File: config.mk
export PLATFORM = ihp-sg13g2
export DESIGN_NAME = data_bus_arbiter
export DESIGN_NICKNAME = d
export VERILOG_FILES = /design/src/rtl/data_bus_pkg.sv /design/src/rtl/rr_arbiter_2.sv /design/src/rtl/data_bus_arbiter.sv
export SDC_FILE = /design/constraint.sdc
export NUM_CORES = 1
export LEC_CHECK = 0
export BUFFER_PORTS_ARGS = -buffer_cell sg13g2_buf_2
export CORE_ASPECT_RATIO = 0.6
export CORE_MARGIN = 35
export CORE_UTILIZATION = 48
export DETAILED_ROUTE_END_ITERATION = 16
export GPL_ROUTABILITY_DRIVEN = 0
export PLACE_DENSITY = 0.79
export SLEW_MARGIN = 40
export SYNTH_ARGS = -nofsm -noshare
export SYNTH_HDL_FRONTEND = slang
export SYNTH_SLANG_ARGS = --single-unit
File: constraint.sdc
create_clock -name Clk -period 1.5 [get_ports Clk]
set_input_delay 0.075 -clock Clk [delete_from_list [all_inputs] [get_ports Clk]]
set_output_delay 0.075 -clock Clk [all_outputs]
set_load 0.02 [all_outputs]
File: src/rtl/data_bus_pkg.sv
// Shared types and constants for the two-master data RAM arbiter.
package data_bus_pkg;
    localparam int DEF_AW = 8;
    localparam int DEF_DW = 8;

    localparam logic M0 = 1'b0;
    localparam logic M1 = 1'b1;

    typedef enum logic [1:0] {
        ARB,
        ISSUE,
        RESP
    } state_t;
endpackage

File: src/rtl/rr_arbiter_2.sv
// Two-way winner select: round-robin or fixed M0 priority.
// The last-grant pointer moves only when a grant is actually taken.
module rr_arbiter_2
    import data_bus_pkg::*;
(
    input  logic       Clk,
    input  logic       Rst,
    input  logic [1:0] req,
    input  logic       fixed_prio,
    input  logic       advance,
    output logic       winner,
    output logic       any
);
    logic r_last;

    always_comb begin
        any    = |req;
        winner = M0;
        if (req == 2'b10) begin
            winner = M1;
        end else if (req == 2'b11 && !fixed_prio) begin
            winner = ~r_last;
        end
    end

    // Reset to "M1 last" so M0 takes the first tie
    always_ff @(posedge Clk or posedge Rst) begin
        if (Rst) begin
            r_last <= M1;
        end else if (advance && any) begin
            r_last <= winner;
        end
    end
endmodule

File: src/rtl/data_bus_arbiter.sv
// Shares one synchronous data RAM between the CPU data port (M0) and a
// secondary master (M1). Optional ARB_ACCESS_COUNT_EN adds grant counters.
module data_bus_arbiter
    import data_bus_pkg::*;
#(
    parameter int AW         = DEF_AW,
    parameter int DW         = DEF_DW,
    parameter int FIXED_PRIO = 0
) (
    input  logic          Clk,
    input  logic          Rst,
    input  logic          m0_req,
    input  logic          m0_we,
    input  logic [AW-1:0] m0_addr,
    input  logic [DW-1:0] m0_wdata,
    output logic          m0_gnt,
    output logic          m0_rvalid,
    output logic [DW-1:0] m0_rdata,
    input  logic          m1_req,
    input  logic          m1_we,
    input  logic [AW-1:0] m1_addr,
    input  logic [DW-1:0] m1_wdata,
    output logic          m1_gnt,
    output logic          m1_rvalid,
    output logic [DW-1:0] m1_rdata,
    output logic          mem_en,
    output logic          mem_we,
    output logic [AW-1:0] mem_addr,
    output logic [DW-1:0] mem_wdata,
`ifdef ARB_ACCESS_COUNT_EN
    input  logic          cnt_clr,
    output logic [7:0]    m0_count,
    output logic [7:0]    m1_count,
`endif
    input  logic [DW-1:0] mem_rdata
);
    state_t        r_state;
    logic          r_win;
    logic          r_we;
    logic [AW-1:0] r_addr;
    logic [DW-1:0] r_wdata;
    logic [1:0]    r_gnt;
    logic [1:0]    r_rvalid;
    logic          r_mem_en;
    logic          r_mem_we;
    logic [DW-1:0] r_m0_rdata;
    logic [DW-1:0] r_m1_rdata;

    logic          w_winner;
    logic          w_any;
    logic          w_adv;

    assign w_adv = (r_state == ARB);

    rr_arbiter_2 u_arb (
        .Clk       (Clk),
        .Rst       (Rst),
        .req       ({m1_req, m0_req}),
        .fixed_prio(FIXED_PRIO != 0),
        .advance   (w_adv),
        .winner    (w_winner),
        .any       (w_any)
    );

    always_ff @(posedge Clk or posedge Rst) begin
        if (Rst) begin
            r_state    <= ARB;
            r_win      <= M0;
            r_we       <= 1'b0;
            r_addr     <= '0;
            r_wdata    <= '0;
            r_gnt      <= 2'b00;
            r_rvalid   <= 2'b00;
            r_mem_en   <= 1'b0;
            r_mem_we   <= 1'b0;
            r_m0_rdata <= '0;
            r_m1_rdata <= '0;
        end else begin
            r_gnt    <= 2'b00;
            r_rvalid <= 2'b00;
            r_mem_en <= 1'b0;
            r_mem_we <= 1'b0;
            case (r_state)
                ARB: begin
                    if (w_any) begin
                        r_win    <= w_winner;
                        r_we     <= w_winner ? m1_we : m0_we;
                        r_addr   <= w_winner ? m1_addr : m0_addr;
                        r_wdata  <= w_winner ? m1_wdata : m0_wdata;
                        r_mem_en <= 1'b1;
                        r_mem_we <= w_winner ? m1_we : m0_we;
                        r_gnt    <= w_winner ? 2'b10 : 2'b01;
                        r_state  <= ISSUE;
                    end
                end
                ISSUE: begin
                    r_state <= r_we ? ARB : RESP;
                end
                RESP: begin
                    // RAM data for the ISSUE-cycle read is valid now
                    if (r_win == M1) begin
                        r_m1_rdata <= mem_rdata;
                        r_rvalid   <= 2'b10;
                    end else begin
                        r_m0_rdata <= mem_rdata;
                        r_rvalid   <= 2'b01;
                    end
                    r_state <= ARB;
                end
                default: r_state <= ARB;
            endcase
        end
    end

    assign m0_gnt    = r_gnt[0];
    assign m1_gnt    = r_gnt[1];
    assign m0_rvalid = r_rvalid[0];
    assign m1_rvalid = r_rvalid[1];
    assign m0_rdata  = r_m0_rdata;
    assign m1_rdata  = r_m1_rdata;
    assign mem_en    = r_mem_en;
    assign mem_we    = r_mem_we;
    assign mem_addr  = r_addr;
    assign mem_wdata = r_wdata;

`ifdef ARB_ACCESS_COUNT_EN
    logic [7:0] r_m0_count;
    logic [7:0] r_m1_count;

    // A clear coinciding with a grant wins
    always_ff @(posedge Clk or posedge Rst) begin
        if (Rst) begin
            r_m0_count <= '0;
            r_m1_count <= '0;
        end else if (cnt_clr) begin
            r_m0_count <= '0;
            r_m1_count <= '0;
        end else begin
            if (r_gnt[0] && r_m0_count != 8'hFF) begin
                r_m0_count <= r_m0_count + 8'd1;
            end
            if (r_gnt[1] && r_m1_count != 8'hFF) begin
                r_m1_count <= r_m1_count + 8'd1;
            end
        end
    end

    assign m0_count = r_m0_count;
    assign m1_count = r_m1_count;
`endif
endmodule

# Yosys cells after proc, flatten, opt, wreduce, memory -nomap -nowiden
# Index checks and enable logic that the tools add are counted.
dict set report totals {
  in_bits 46
  output_inout_bits 38
  wordCells 42
  ff_bits 43
}
dict set report op_classes {
  n_mux 17
  n_bitwise 2
  n_reduce_logical 6
  n_eq_ne 5
}
# operator n
set ops {}
lappend ops {{$mux 8} 2}
lappend ops {{$mux 2} 7}
lappend ops {{$mux 1} 7}
lappend ops {{$eq 2x2->1 const B} 3}
lappend ops {{$reduce_and 2->1} 3}
lappend ops {{$pmux 2 s2} 1}
lappend ops {{$eq 2x1->1 const B} 1}
lappend ops {{$logic_not 2->1} 1}
lappend ops {{$ne 2x2->1 const B} 1}
lappend ops {{$not 1->1} 2}
lappend ops {{$reduce_or 2->1} 1}
lappend ops {{$logic_and 1x1->1} 1}

# Longest topological paths before layout
# Gate-level depths: netlist of run 1.
dict set report logic_depth {
  word_depth 6
  ltp_mapped 5
  depth_no_buf 3
}

# By module
# Synthesis of run 1 repeated with hierarchy kept, for this count alone.
dict set report unflattened {
  cells_unflattened 123
  hier_area_um2 3380.2
}
# mod n_inst cells_each seq_area_each_um2 area_each_um2
set modules_own_cells {}
lappend modules_own_cells {data_bus_arbiter 1 113 2057.5 3251.4}
lappend modules_own_cells {rr_arbiter_2 1 10 49.0 128.8}

# Worst setup path after synthesis of run 1
# OpenSTA, ideal clock, no wires.
dict set report synth_path {
  kind {register -> register}
  start {register r_state[1]}
  end {register r_m0_rdata[0], in the netlist m0_rdata[0]}
  required_ps 1378
  path_stages_with_launch 5
  path_slack_ps 721
  n_path_buf 1
  setup_time_ps 122
  period_less_slack_ps 779
  t_arrival_ps 657
  cell_sequence {dfrbpq_1 > nor2b_1 > nor2b_2 > buf_8 > mux2_1}
}
dict set report synth_via {
  elab_chain_cells 2
}
# element line_no
set synth_lines {}
lappend synth_lines {{start: declaration} data_bus_arbiter.sv:37} ;# state_t r_state;
lappend synth_lines {{start signal: assignment} data_bus_arbiter.sv:97} ;# r_state <= r_we ? ARB : RESP;
lappend synth_lines {{$eq 2x2->1} data_bus_arbiter.sv:83} ;# case (r_state)
lappend synth_lines {{$reduce_and 2->1 (no line)} -}
lappend synth_lines {{end signal: assignment} data_bus_arbiter.sv:105} ;# r_m0_rdata <= mem_rdata;
lappend synth_lines {{end: declaration} data_bus_arbiter.sv:46} ;# logic [DW-1:0] r_m0_rdata;
# Every way passes these cells.
# A chain may end at the register's enable or synchronous reset.

# Worst setup path after layout of run 1
dict set report layout_path {
  start {register r_state[1]}
  end {register r_addr[7], in the netlist mem_addr[7]}
}
dict set report layout_via {
  elab_chain_cells 2
}
# element line_no
set layout_lines {}
lappend layout_lines {{$logic_not 2->1} data_bus_arbiter.sv:83}
lappend layout_lines {{$reduce_and 2->1 (no line)} -}
lappend layout_lines {{end signal: assignment} data_bus_arbiter.sv:88} ;# r_addr <= w_winner ? m1_addr : m0_addr;
lappend layout_lines {{end: declaration} data_bus_arbiter.sv:40} ;# logic [AW-1:0] r_addr;
# Every way passes these cells.

==> metrics.cfg, run 1 <==
[critical_path]
r2r_start = r_state[1]$_DFFE_PP0P_
path_buf_inv = 2
cp-end-kind = flop
cp.required_ps = 1610
r2r_slack_ps = 410
critPathLaunch = r_state[1]$_DFFE_PP0P_
worst_setup_path_start_kind = flop
critPathTopFamily = simple AND/OR/NAND/NOR gates
arrival_ps = 1200
slowest_stage = nor2_1
path_cells = nor2_1 -> buf_1 -> buf_1 -> nand4_1 -> nand3_1
cpPeakStageDelay_ps = 210
cp_common_cell = buf_1
cp_max_fo = 8
rr_worst_depth = 5
path_class = reg2reg
r2r_end = mem_addr[7]$_DFFE_PP0P_

[placement]
place_inst = 257
preCtsSetupSlack_ps = 447
portBuffers = 83
dpl_cell_area_mm2 = 0.00421
dp_hpwl_um = 7680

[clock_tree]
clk_root_buffer_cell = buf_4
cts_buffers = 9
clkLatencyLatePin_ps = 230
clk_pin_slew_ps = 40
cts_sinks = 43
cts_tree = built
clk_path_buf_depth = 2
htree_levels = 3
cts-hold-fix-buffers = 0
cts_setup_buffers = 0
cts_resized = 0

[power_and_ir_drop]
finalPower_mw = 4.50
peakVddDrop_v = 0.0177
p_per_area_mw_per_mm2 = 1030
p_leak_nw = 174

[global_route]
grt_pass1_vias = 1803
grt_overflow = 0
grt_max_degree = 9
antenna_found_initial = 0
grt_use_total_pct = 4.97
grt_pass1_wl_um = 13200

[floorplanning]
taps = 0
rows = 16
start_util_pct = 53.1
core_mm2 = 0.00671
chipWidth_um = 181
fp.dieArea_mm2 = 0.0248
fp.dieH_um = 137
io_pins = 84

[sta]
fmax_ghz = 0.919
finalCritPeriodShare_pct = 72.6
rsz0062_at_grt = false
worst_slack_ps = 411
hold_viol_final = 0
finClkSkew_ps = 3.54
worst_slew_pin_slew_ps = 243
drv_fanout = 0
period_needed_ps = 1090
setup_violations = 0
setup_tns_ps = 0
slew_viol_final = 0
max-slew-margin-rel_pct = 90.3

[yosys]
yosysSeqAreaShare_pct = 59.1
synth_seq_cells = 43
synth_warnings = 1
syn-cell-area_mm2 = 0.00356
synth_cells = 163
yosys.cell_types.count = 22
syn-num-nets = 209
avgSynthCellArea_um2 = 21.9

[drt]
detail-route-antenna-nets = 0
dr.pass1.iters = 4
drc = 0
drt-total-wl_um = 9180
drt_iter0_drc = 156
via_per_inst = 6.13
vias = 1661
wl_per_cell_um = 33.9

[final_layout]
syn2layout_area_growth_pct = 22.7
design_area_mm2 = 0.00437
layout.nets = 314
diodes = 0
fill_cells = 342
fin_cells = 271
layout-drive-gt1-share_pct = 36.2

[outcome]
outcome = finished, final reports clean

[hold_path]
hold_end = mem_wdata[1]$_DFFE_PP0P_
hold_path.class = in2reg
min_path_cells = 3
worstHoldStart = m0_wdata[1]

[flow_run]
maxCapViolCount = 0

[cell type report]
class,count,area (µm²),share of cell area [%]
Multi-Input combinational cell,99,1130,25.8
Sequential cell,43,2110,48.2
Clock buffer,9,131,2.99
Timing Repair Buffer,110,953,21.8
Inverter,5,27.2,0.623
Clock inverter,5,27.2,0.623
[cells by family (layout without fill, tap and decap cells)]
group	count (synthesis)	in the layout	share of synthesized area (%)
buf+inv	21	129	9.27
compound gates	19	19	5.04
simple gates	64	64	18.4
flops	43	43	59.1
mux	16	16	8.15
[cell usage in the layout, fill, tap and decap left out, types with 2 or more instances in the layout]
cell type   n
dfrbpq_1   43
nand3_1    17
nand2_1     2
o21ai_1    17
and3_1      2
buf_1      25
mux2_1     16
a21o_1      2
nand4_1    34
buf_2      85
inv_1      10
buf_4       9
[synth_stat cells]
library cell	count	area [µm²]
mux2_1	16	290
nor2_1	1	7.26
buf_8	6	142
inv_1	5	27.2
nor2b_1	1	9.07
buf_4	7	102
buf_1	2	14.5
o21ai_1	17	154
a21o_1	2	25.4
nand2_1	2	14.5
or2_1	1	9.07
nand4_1	34	370
nand2b_1	1	9.07
buf_16	1	45.4
nand2_2	1	10.9
nor3_1	1	9.07
nand3_1	17	154
and3_1	2	25.4
nand2b_2	1	14.5
nor2b_2	1	12.7
dfrbpq_1	43	2110
nor2_2	1	10.9
[worst register-to-register path, stage by stage (launching register included)]
cell and delay, ps:
dfrbpq_1 200, nor2_1 210, buf_1 160, buf_1 170, nand4_1 170, nand3_1 60
[flip-flops by register name, indices dropped and copies added (netlist names)]
| register | count |
|---|---|
| mem_wdata | 8 |
| u_arb.r_last | 1 |
| m1_rdata | 8 |
| r_win | 1 |
| r_gnt | 2 |
| mem_we | 1 |
| mem_addr | 8 |
| m0_rdata | 8 |
| mem_en | 1 |
| r_rvalid | 2 |
| r_we | 1 |
| r_state | 2 |
[worst max-delay path by stage]
stage | to | cells after the start
finish | mem_addr[7]$_DFFE_PP0P_ | 5
floorplan | m0_rdata[0]$_DFFE_PP0P_ | 1
global route | mem_addr[7]$_DFFE_PP0P_ | 5
CTS | mem_addr[5]$_DFFE_PP0P_ | 5
global placement | m0_rdata[1]$_DFFE_PP0P_ | 4
detailed placement | mem_addr[5]$_DFFE_PP0P_ | 5
[per-layer routing]
layer | wire, µm | part of all wire [%] | track usage, %
Metal2 | 4810 | 52 | 12.3
Metal3 | 4240 | 46 | 8.15
Metal4 | 138 | 1.5 | 0
Metal5 | 0 | 0 | 0
[power by group]
| group | switching [mW] | total (mW) | internal (mW) |
|---|---|---|---|
| Sequential | 0.168 | 2.47 | 2.30 |
| Combinational | 0.890 | 1.55 | 0.659 |
| Clock | 0.252 | 0.483 | 0.230 |
| Total | 1.31 | 4.50 | 3.19 |
[per-stage QoR]
| stage | hold slack [ps] | utilization (%) |
|---|---|---|
| 2_1_floorplan | 190 | - |
| 3_3_place_gp | 257 | 62.8 |
| 3_5_place_dp | 252 | 62.8 |
| 4_1_cts | 15.2 | 65.2 |
| 5_1_grt | 13.7 | 65.2 |
| 6_report | 27.1 | 65.2 |
(Power assumes the default switching activity.)
==> inputs of run 2 (changes only) <==
- CORE_UTILIZATION: 48 -> 45
- PLACE_DENSITY: 0.79 -> 0.78
- clock period: 1.5 -> 0.9 ns (I/O delays scaled with it)
==> metrics.cfg, run 2 (synthesized netlist as in run 1, its figures left out) <==
[floorplanning]
taps = 0
fp.dieArea_mm2 = 0.0257
fp.dieH_um = 139
start_util_pct = 48.3
core_mm2 = 0.00737
io_pins = 84
rows = 17
chipWidth_um = 185

[sta]
finalCritPeriodShare_pct = 97.9
finClkSkew_ps = 4.86
rsz0062_at_grt = true
drv_fanout = 0
max-slew-margin-rel_pct = 92.1
slew_viol_final = 0
worst_slew_pin_slew_ps = 198
fmax_ghz = 1.14
period_needed_ps = 881
setup_tns_ps = 0
setup_violations = 0
hold_viol_final = 0
worst_slack_ps = 19.0

[power_and_ir_drop]
seqPwrFrac_pct = 53.5
internal_power_mw = 5.48
pwr-share-comb_pct = 36.1
peakVddDrop_v = 0.0178
p_per_area_mw_per_mm2 = 1660
clkPwrFrac_pct = 10.5
p_leak_nw = 206
switchingPower_mw = 2.24
finalPower_mw = 7.71
swShare_pct = 29.0

[outcome]
outcome = finished, final reports clean

[placement]
dp_hpwl_um = 7820
dpl_cell_area_mm2 = 0.00431
preCtsSetupSlack_ps = -6.27
place_inst = 262
portBuffers = 83

[clock_tree]
clk_pin_slew_ps = 50
cts_tree = built
clkLatencyLatePin_ps = 230
htree_levels = 3
cts_sinks = 43
cts_buffers = 9
clk_path_buf_depth = 2
clk_root_buffer_cell = buf_4

[critical_path]
path_class = reg2reg
r2r_start = r_state[1]$_DFFE_PP0P_
rr_worst_depth = 5
r2r_end = mem_addr[3]$_DFFE_PP0P_
arrival_ps = 990
r2r_slack_ps = 20
worst_setup_path_start_kind = flop
cp_max_fo = 8
cp-end-kind = flop
cp.required_ps = 1010

[final_layout]
multi_input_area_mm2 = 0.00113
fill_cells = 356
final_cell_mix = buf_2, dfrbpq_1, nand4_1
design_area_mm2 = 0.00466
layout-drive-gt1-share_pct = 40.2
layout.nets = 329
seq_area_mm2 = 0.00211
diodes = 0
layout_commonest_cell = buf_2
fin_cells = 286
syn2layout_area_growth_pct = 30.7

[drt]
wl_metal3_um = 3990
drt-total-wl_um = 9480
metal2Wirelength_um = 5450
detail-route-antenna-nets = 0
drt_iter0_drc = 115
dr.pass1.iters = 4
wl_metal4_um = 41
top_layer_used = Metal4
vias = 1677
via_per_inst = 5.86
wl_per_cell_um = 33.1
drc = 0

[global_route]
grt_overflow = 0
antenna_found_initial = 0
grt_pass1_wl_um = 13400
grt_pass1_vias = 1819
grt_max_degree = 9
grt_use_total_pct = 4.81

[hold_path]
min_path_cells = 3
worstHoldStart = m0_wdata[4]
hold_path.class = in2reg
hold_end = mem_wdata[4]$_DFFE_PP0P_

[flow_run]
maxCapViolCount = 0

[run 2: cell count changes in the layout (fill, tap and decap cells not counted), sizes merged]
cell / change
dlygate4sd3: +10
buf: +5
[run 2: worst max-delay path by stage]
stage	startpoint	end	slack [ps]	cells after the start
floorplan	r_state[1]$_DFFE_PP0P_	m0_rdata[0]$_DFFE_PP0P_	120	4
global placement	r_state[1]$_DFFE_PP0P_	m0_rdata[1]$_DFFE_PP0P_	20	4
detailed placement	r_state[1]$_DFFE_PP0P_	mem_addr[3]$_DFFE_PP0P_	-6	5
CTS	r_state[1]$_DFFE_PP0P_	mem_wdata[3]$_DFFE_PP0P_	0.8	5
global route	r_state[1]$_DFFE_PP0P_	mem_we$_DFF_PP0_	-40	5
finish	r_state[1]$_DFFE_PP0P_	mem_addr[3]$_DFFE_PP0P_	20	5
[run 2: critical path: stages (launching register included)]
cell,delay (ps)
dfrbpq_1,200
nor2_1,110
buf_8,110
buf_2,120
nand4_1,150
nand3_1,70
[run 2: power by group through the flow]
stage	logic, mW	registers (mW)	clock network (mW)
2_1_floorplan	1.40	4.55	0
3_3_place_gp	2.72	4.14	0
3_5_place_dp	2.75	4.16	0
4_1_cts	2.79	4.13	0.842
5_1_grt	3.03	4.18	0.910
6_report	2.78	4.12	0.808
[run 2: per-layer routing]
layer	up-vias	track usage [%]
Metal1	885	-
Metal2	778	12.3
Metal3	14	7.46
Metal4	0	0
Metal5	-	0
[run 2: what timing repair did]
item	in CTS	in global routing
setup endpoints to repair	3	28
gates resized for setup	3	6
hold buffers	6	4
endpoints found under the hold margin	6	6
setup buffers	0	0
pin swaps	0	7
[run 2: cell type report]
cell class	count	area share [%]
sequential	43	45.2
timing repair buffer	125	26.5
multi-input combinational	99	24.2
clock buffer	9	2.81
inverter	5	0.624
clock inverter	5	0.585
[run 2: stage by stage]
stage                     hold WS [ps]  util (%)
final                             9.48      63.2
after global routing             0.171      63.2
after CTS                        0.583      62.0
after detailed placement           239      58.5
after global placement             232      58.5
after floorplan                    160         -
==> inputs of run 3 (changes only) <==
- CORE_UTILIZATION: 45 -> 44
- PLACE_DENSITY: 0.78 -> 0.77
- REMOVE_ABC_BUFFERS: not set -> 1
- SYNTH_HIERARCHICAL: not set -> 1
==> metrics.cfg, run 3 <==
[yosys]
ys_top_cells_by_area = dfrbpq_1, mux2_1, mux2_2, buf_8, buf_16
synth_most_common_cell = dfrbpq_1
yosysTopAreaCell = dfrbpq_1
avgSynthCellArea_um2 = 27.5
synth_seq_cells = 43
yosysSeqAreaShare_pct = 62.3
synth_top_cells_by_count = dfrbpq_1, mux2_1, mux2_2
synth_warnings = 4
synth_top_area_share_pct = 62.3
synth_ff_type = dfrbpq_1
yosys.cell_types.count = 23
syn-cell-area_mm2 = 0.00338
synth_cells = 123

[critical_path]
path_class = reg2reg
cp_max_fo = 5
cp-end-kind = flop
cpPeakStageDelay_ps = 190
cp.required_ps = 1020
slowest_stage = dfrbpq_1
arrival_ps = 1070
path_buf_inv = 1
critPathTopFamily = compound AO/OA/AOI/OAI gates
worst_setup_path_start_kind = flop
path_cells = nand2b_1 -> a21oi_2 -> buf_4 -> mux2_1 -> and3_1 -> a21o_1

[clock_tree]
cts_buffers = 9
cts_sinks = 43
clk_root_buffer_cell = buf_4
htree_levels = 3
clk_pin_slew_ps = 40
clkLatencyLatePin_ps = 230
cts_tree = built
clk_path_buf_depth = 2

[power_and_ir_drop]
seqPwrFrac_pct = 54.3
internal_power_mw = 5.70
clkPwrFrac_pct = 10.6
switchingPower_mw = 1.91
pwr-share-comb_pct = 35.2
swShare_pct = 25.1
p_per_area_mw_per_mm2 = 1640
peakVddDrop_v = 0.0140
p_leak_nw = 202

[drt]
vias = 1295
drc = 0
via_per_inst = 5.24
drt_iter0_drc = 33
detail-route-antenna-nets = 0
dr.pass1.iters = 4
drt-total-wl_um = 8090
wl_per_cell_um = 32.7

[global_route]
grt_pass1_wl_um = 11200
grt_use_total_pct = 4.18
grt_max_degree = 9
grt_pass1_vias = 1433
antenna_found_initial = 0
grt_overflow = 0

[final_layout]
layout-drive-gt1-share_pct = 49.0
fin_util_pct = 64.1
syn2layout_area_growth_pct = 37.4
diodes = 0
final_cell_mix = buf_2, mux2_1, dfrbpq_1
fin_cells = 247
layout.nets = 290
layout_commonest_cell = buf_2

[sta]
rsz0062_at_grt = true
setup_violations = 15
worst_slack_ps = -56.7
finClkSkew_ps = 3.22
period_needed_ps = 957
drv_fanout = 0
worst_slew_pin_slew_ps = 228
slew_viol_final = 0
hold_viol_final = 0
finalCritPeriodShare_pct = 106
fmax_ghz = 1.05
max-slew-margin-rel_pct = 90.9

[placement]
portBuffers = 83
dp_hpwl_um = 6680
place_inst = 220
preCtsSetupSlack_ps = -103

[outcome]
failed_checks = negative setup slack
outcome = complete, but fails checks

[flow_run]
maxCapViolCount = 0

[floorplanning]
fp.dieArea_mm2 = 0.0253
core_mm2 = 0.00725
start_util_pct = 46.6
taps = 0
io_pins = 84
fp.dieH_um = 138
chipWidth_um = 183
rows = 17

[hold_path]
hold_path.class = in2reg

==> run 3: final timing paths <==
path / from / end / slack, ps / depth (start not counted)
worst min register to register: r_we$_DFFE_PP0P_ / r_state[1]$_DFFE_PP0P_ / 260 / 1
worst max-delay path: u_arb/r_last$_DFFE_PP1P_ / r_we$_DFFE_PP0P_ / -60 / 6
min in group asynchronous: Rst / u_arb/r_last$_DFFE_PP1P_ / 400 / 3
max in group asynchronous: Rst / m1_rdata[7]$_DFFE_PP0P_ / 90 / 5
worst min-delay path: m0_req / u_arb/r_last$_DFFE_PP1P_ / 30 / 3
worst max register to register: u_arb/r_last$_DFFE_PP1P_ / r_we$_DFFE_PP0P_ / -60 / 6
==> run 3: area by class of cell <==
type,instances,area [µm²]
clock buffers,9,131
repair buffers,114,1210
tie cells,2,14.5
flip-flops and latches,43,2110
multi-input cells,66,1100
clock inverters,5,27.2
inverters,8,56.2
fillers,348,2610
==> run 3: repair_timing <==
item / CTS / global route
hold buffers: 0 / 9
setup buffers: 3 / 1
hold endpoints to repair: 0 / 14
resized for setup: 3 / 4
pin swaps: 0 / 0
endpoints found under the setup margin: 24 / 26
==> run 3: cells by family after synthesis <==
kind of cell / share of synthesized area [%]
muxes: 27.9
DFF: 62.3
buffers and inverters: 5.26
other: 0.215
and+or+nand+nor: 3.38
AOI/OAI and AO/OA: 0.965
==> run 3: power groups by stage <==
| stage | registers, mW | logic (mW) | clock network [mW] |
|---|---|---|---|
| after global routing | 4.19 | 2.88 | 0.899 |
| final | 4.13 | 2.68 | 0.802 |
| after floorplan | 4.57 | 1.06 | 0 |
| after global placement | 4.16 | 2.66 | 0 |
| after detailed placement | 4.16 | 2.68 | 0 |
| after CTS | 4.13 | 2.71 | 0.828 |
==> run 3: routing by layer <==
metal   global-route usage (%)  vias up  wire, µm
Metal1                       -      707         -
Metal4                   0.136        0        65
Metal5                       0        -         0
Metal2                    10.9      582      4780
Metal3                    6.15        6      3240
==> run 3: per-stage QoR <==
step	setup TNS (ps)	total power, mW	area (µm²)	hold WS [ps]
after floorplan	-12960	5.63	3270	170
after global placement	-506	6.81	4270	243
after detailed placement	-840	6.84	4270	244
after CTS	-386	7.67	4470	2.78
after global routing	-1220	7.98	4640	25.3
final	-412	7.60	4640	32.5
==> run 3: worst reg2reg max path, stage by stage (launching register included) <==
cell and delay, ps:
dfrbpq_1 190, nand2b_1 70, a21oi_2 100, buf_4 130
mux2_1 160, and3_1 90, a21o_1 100
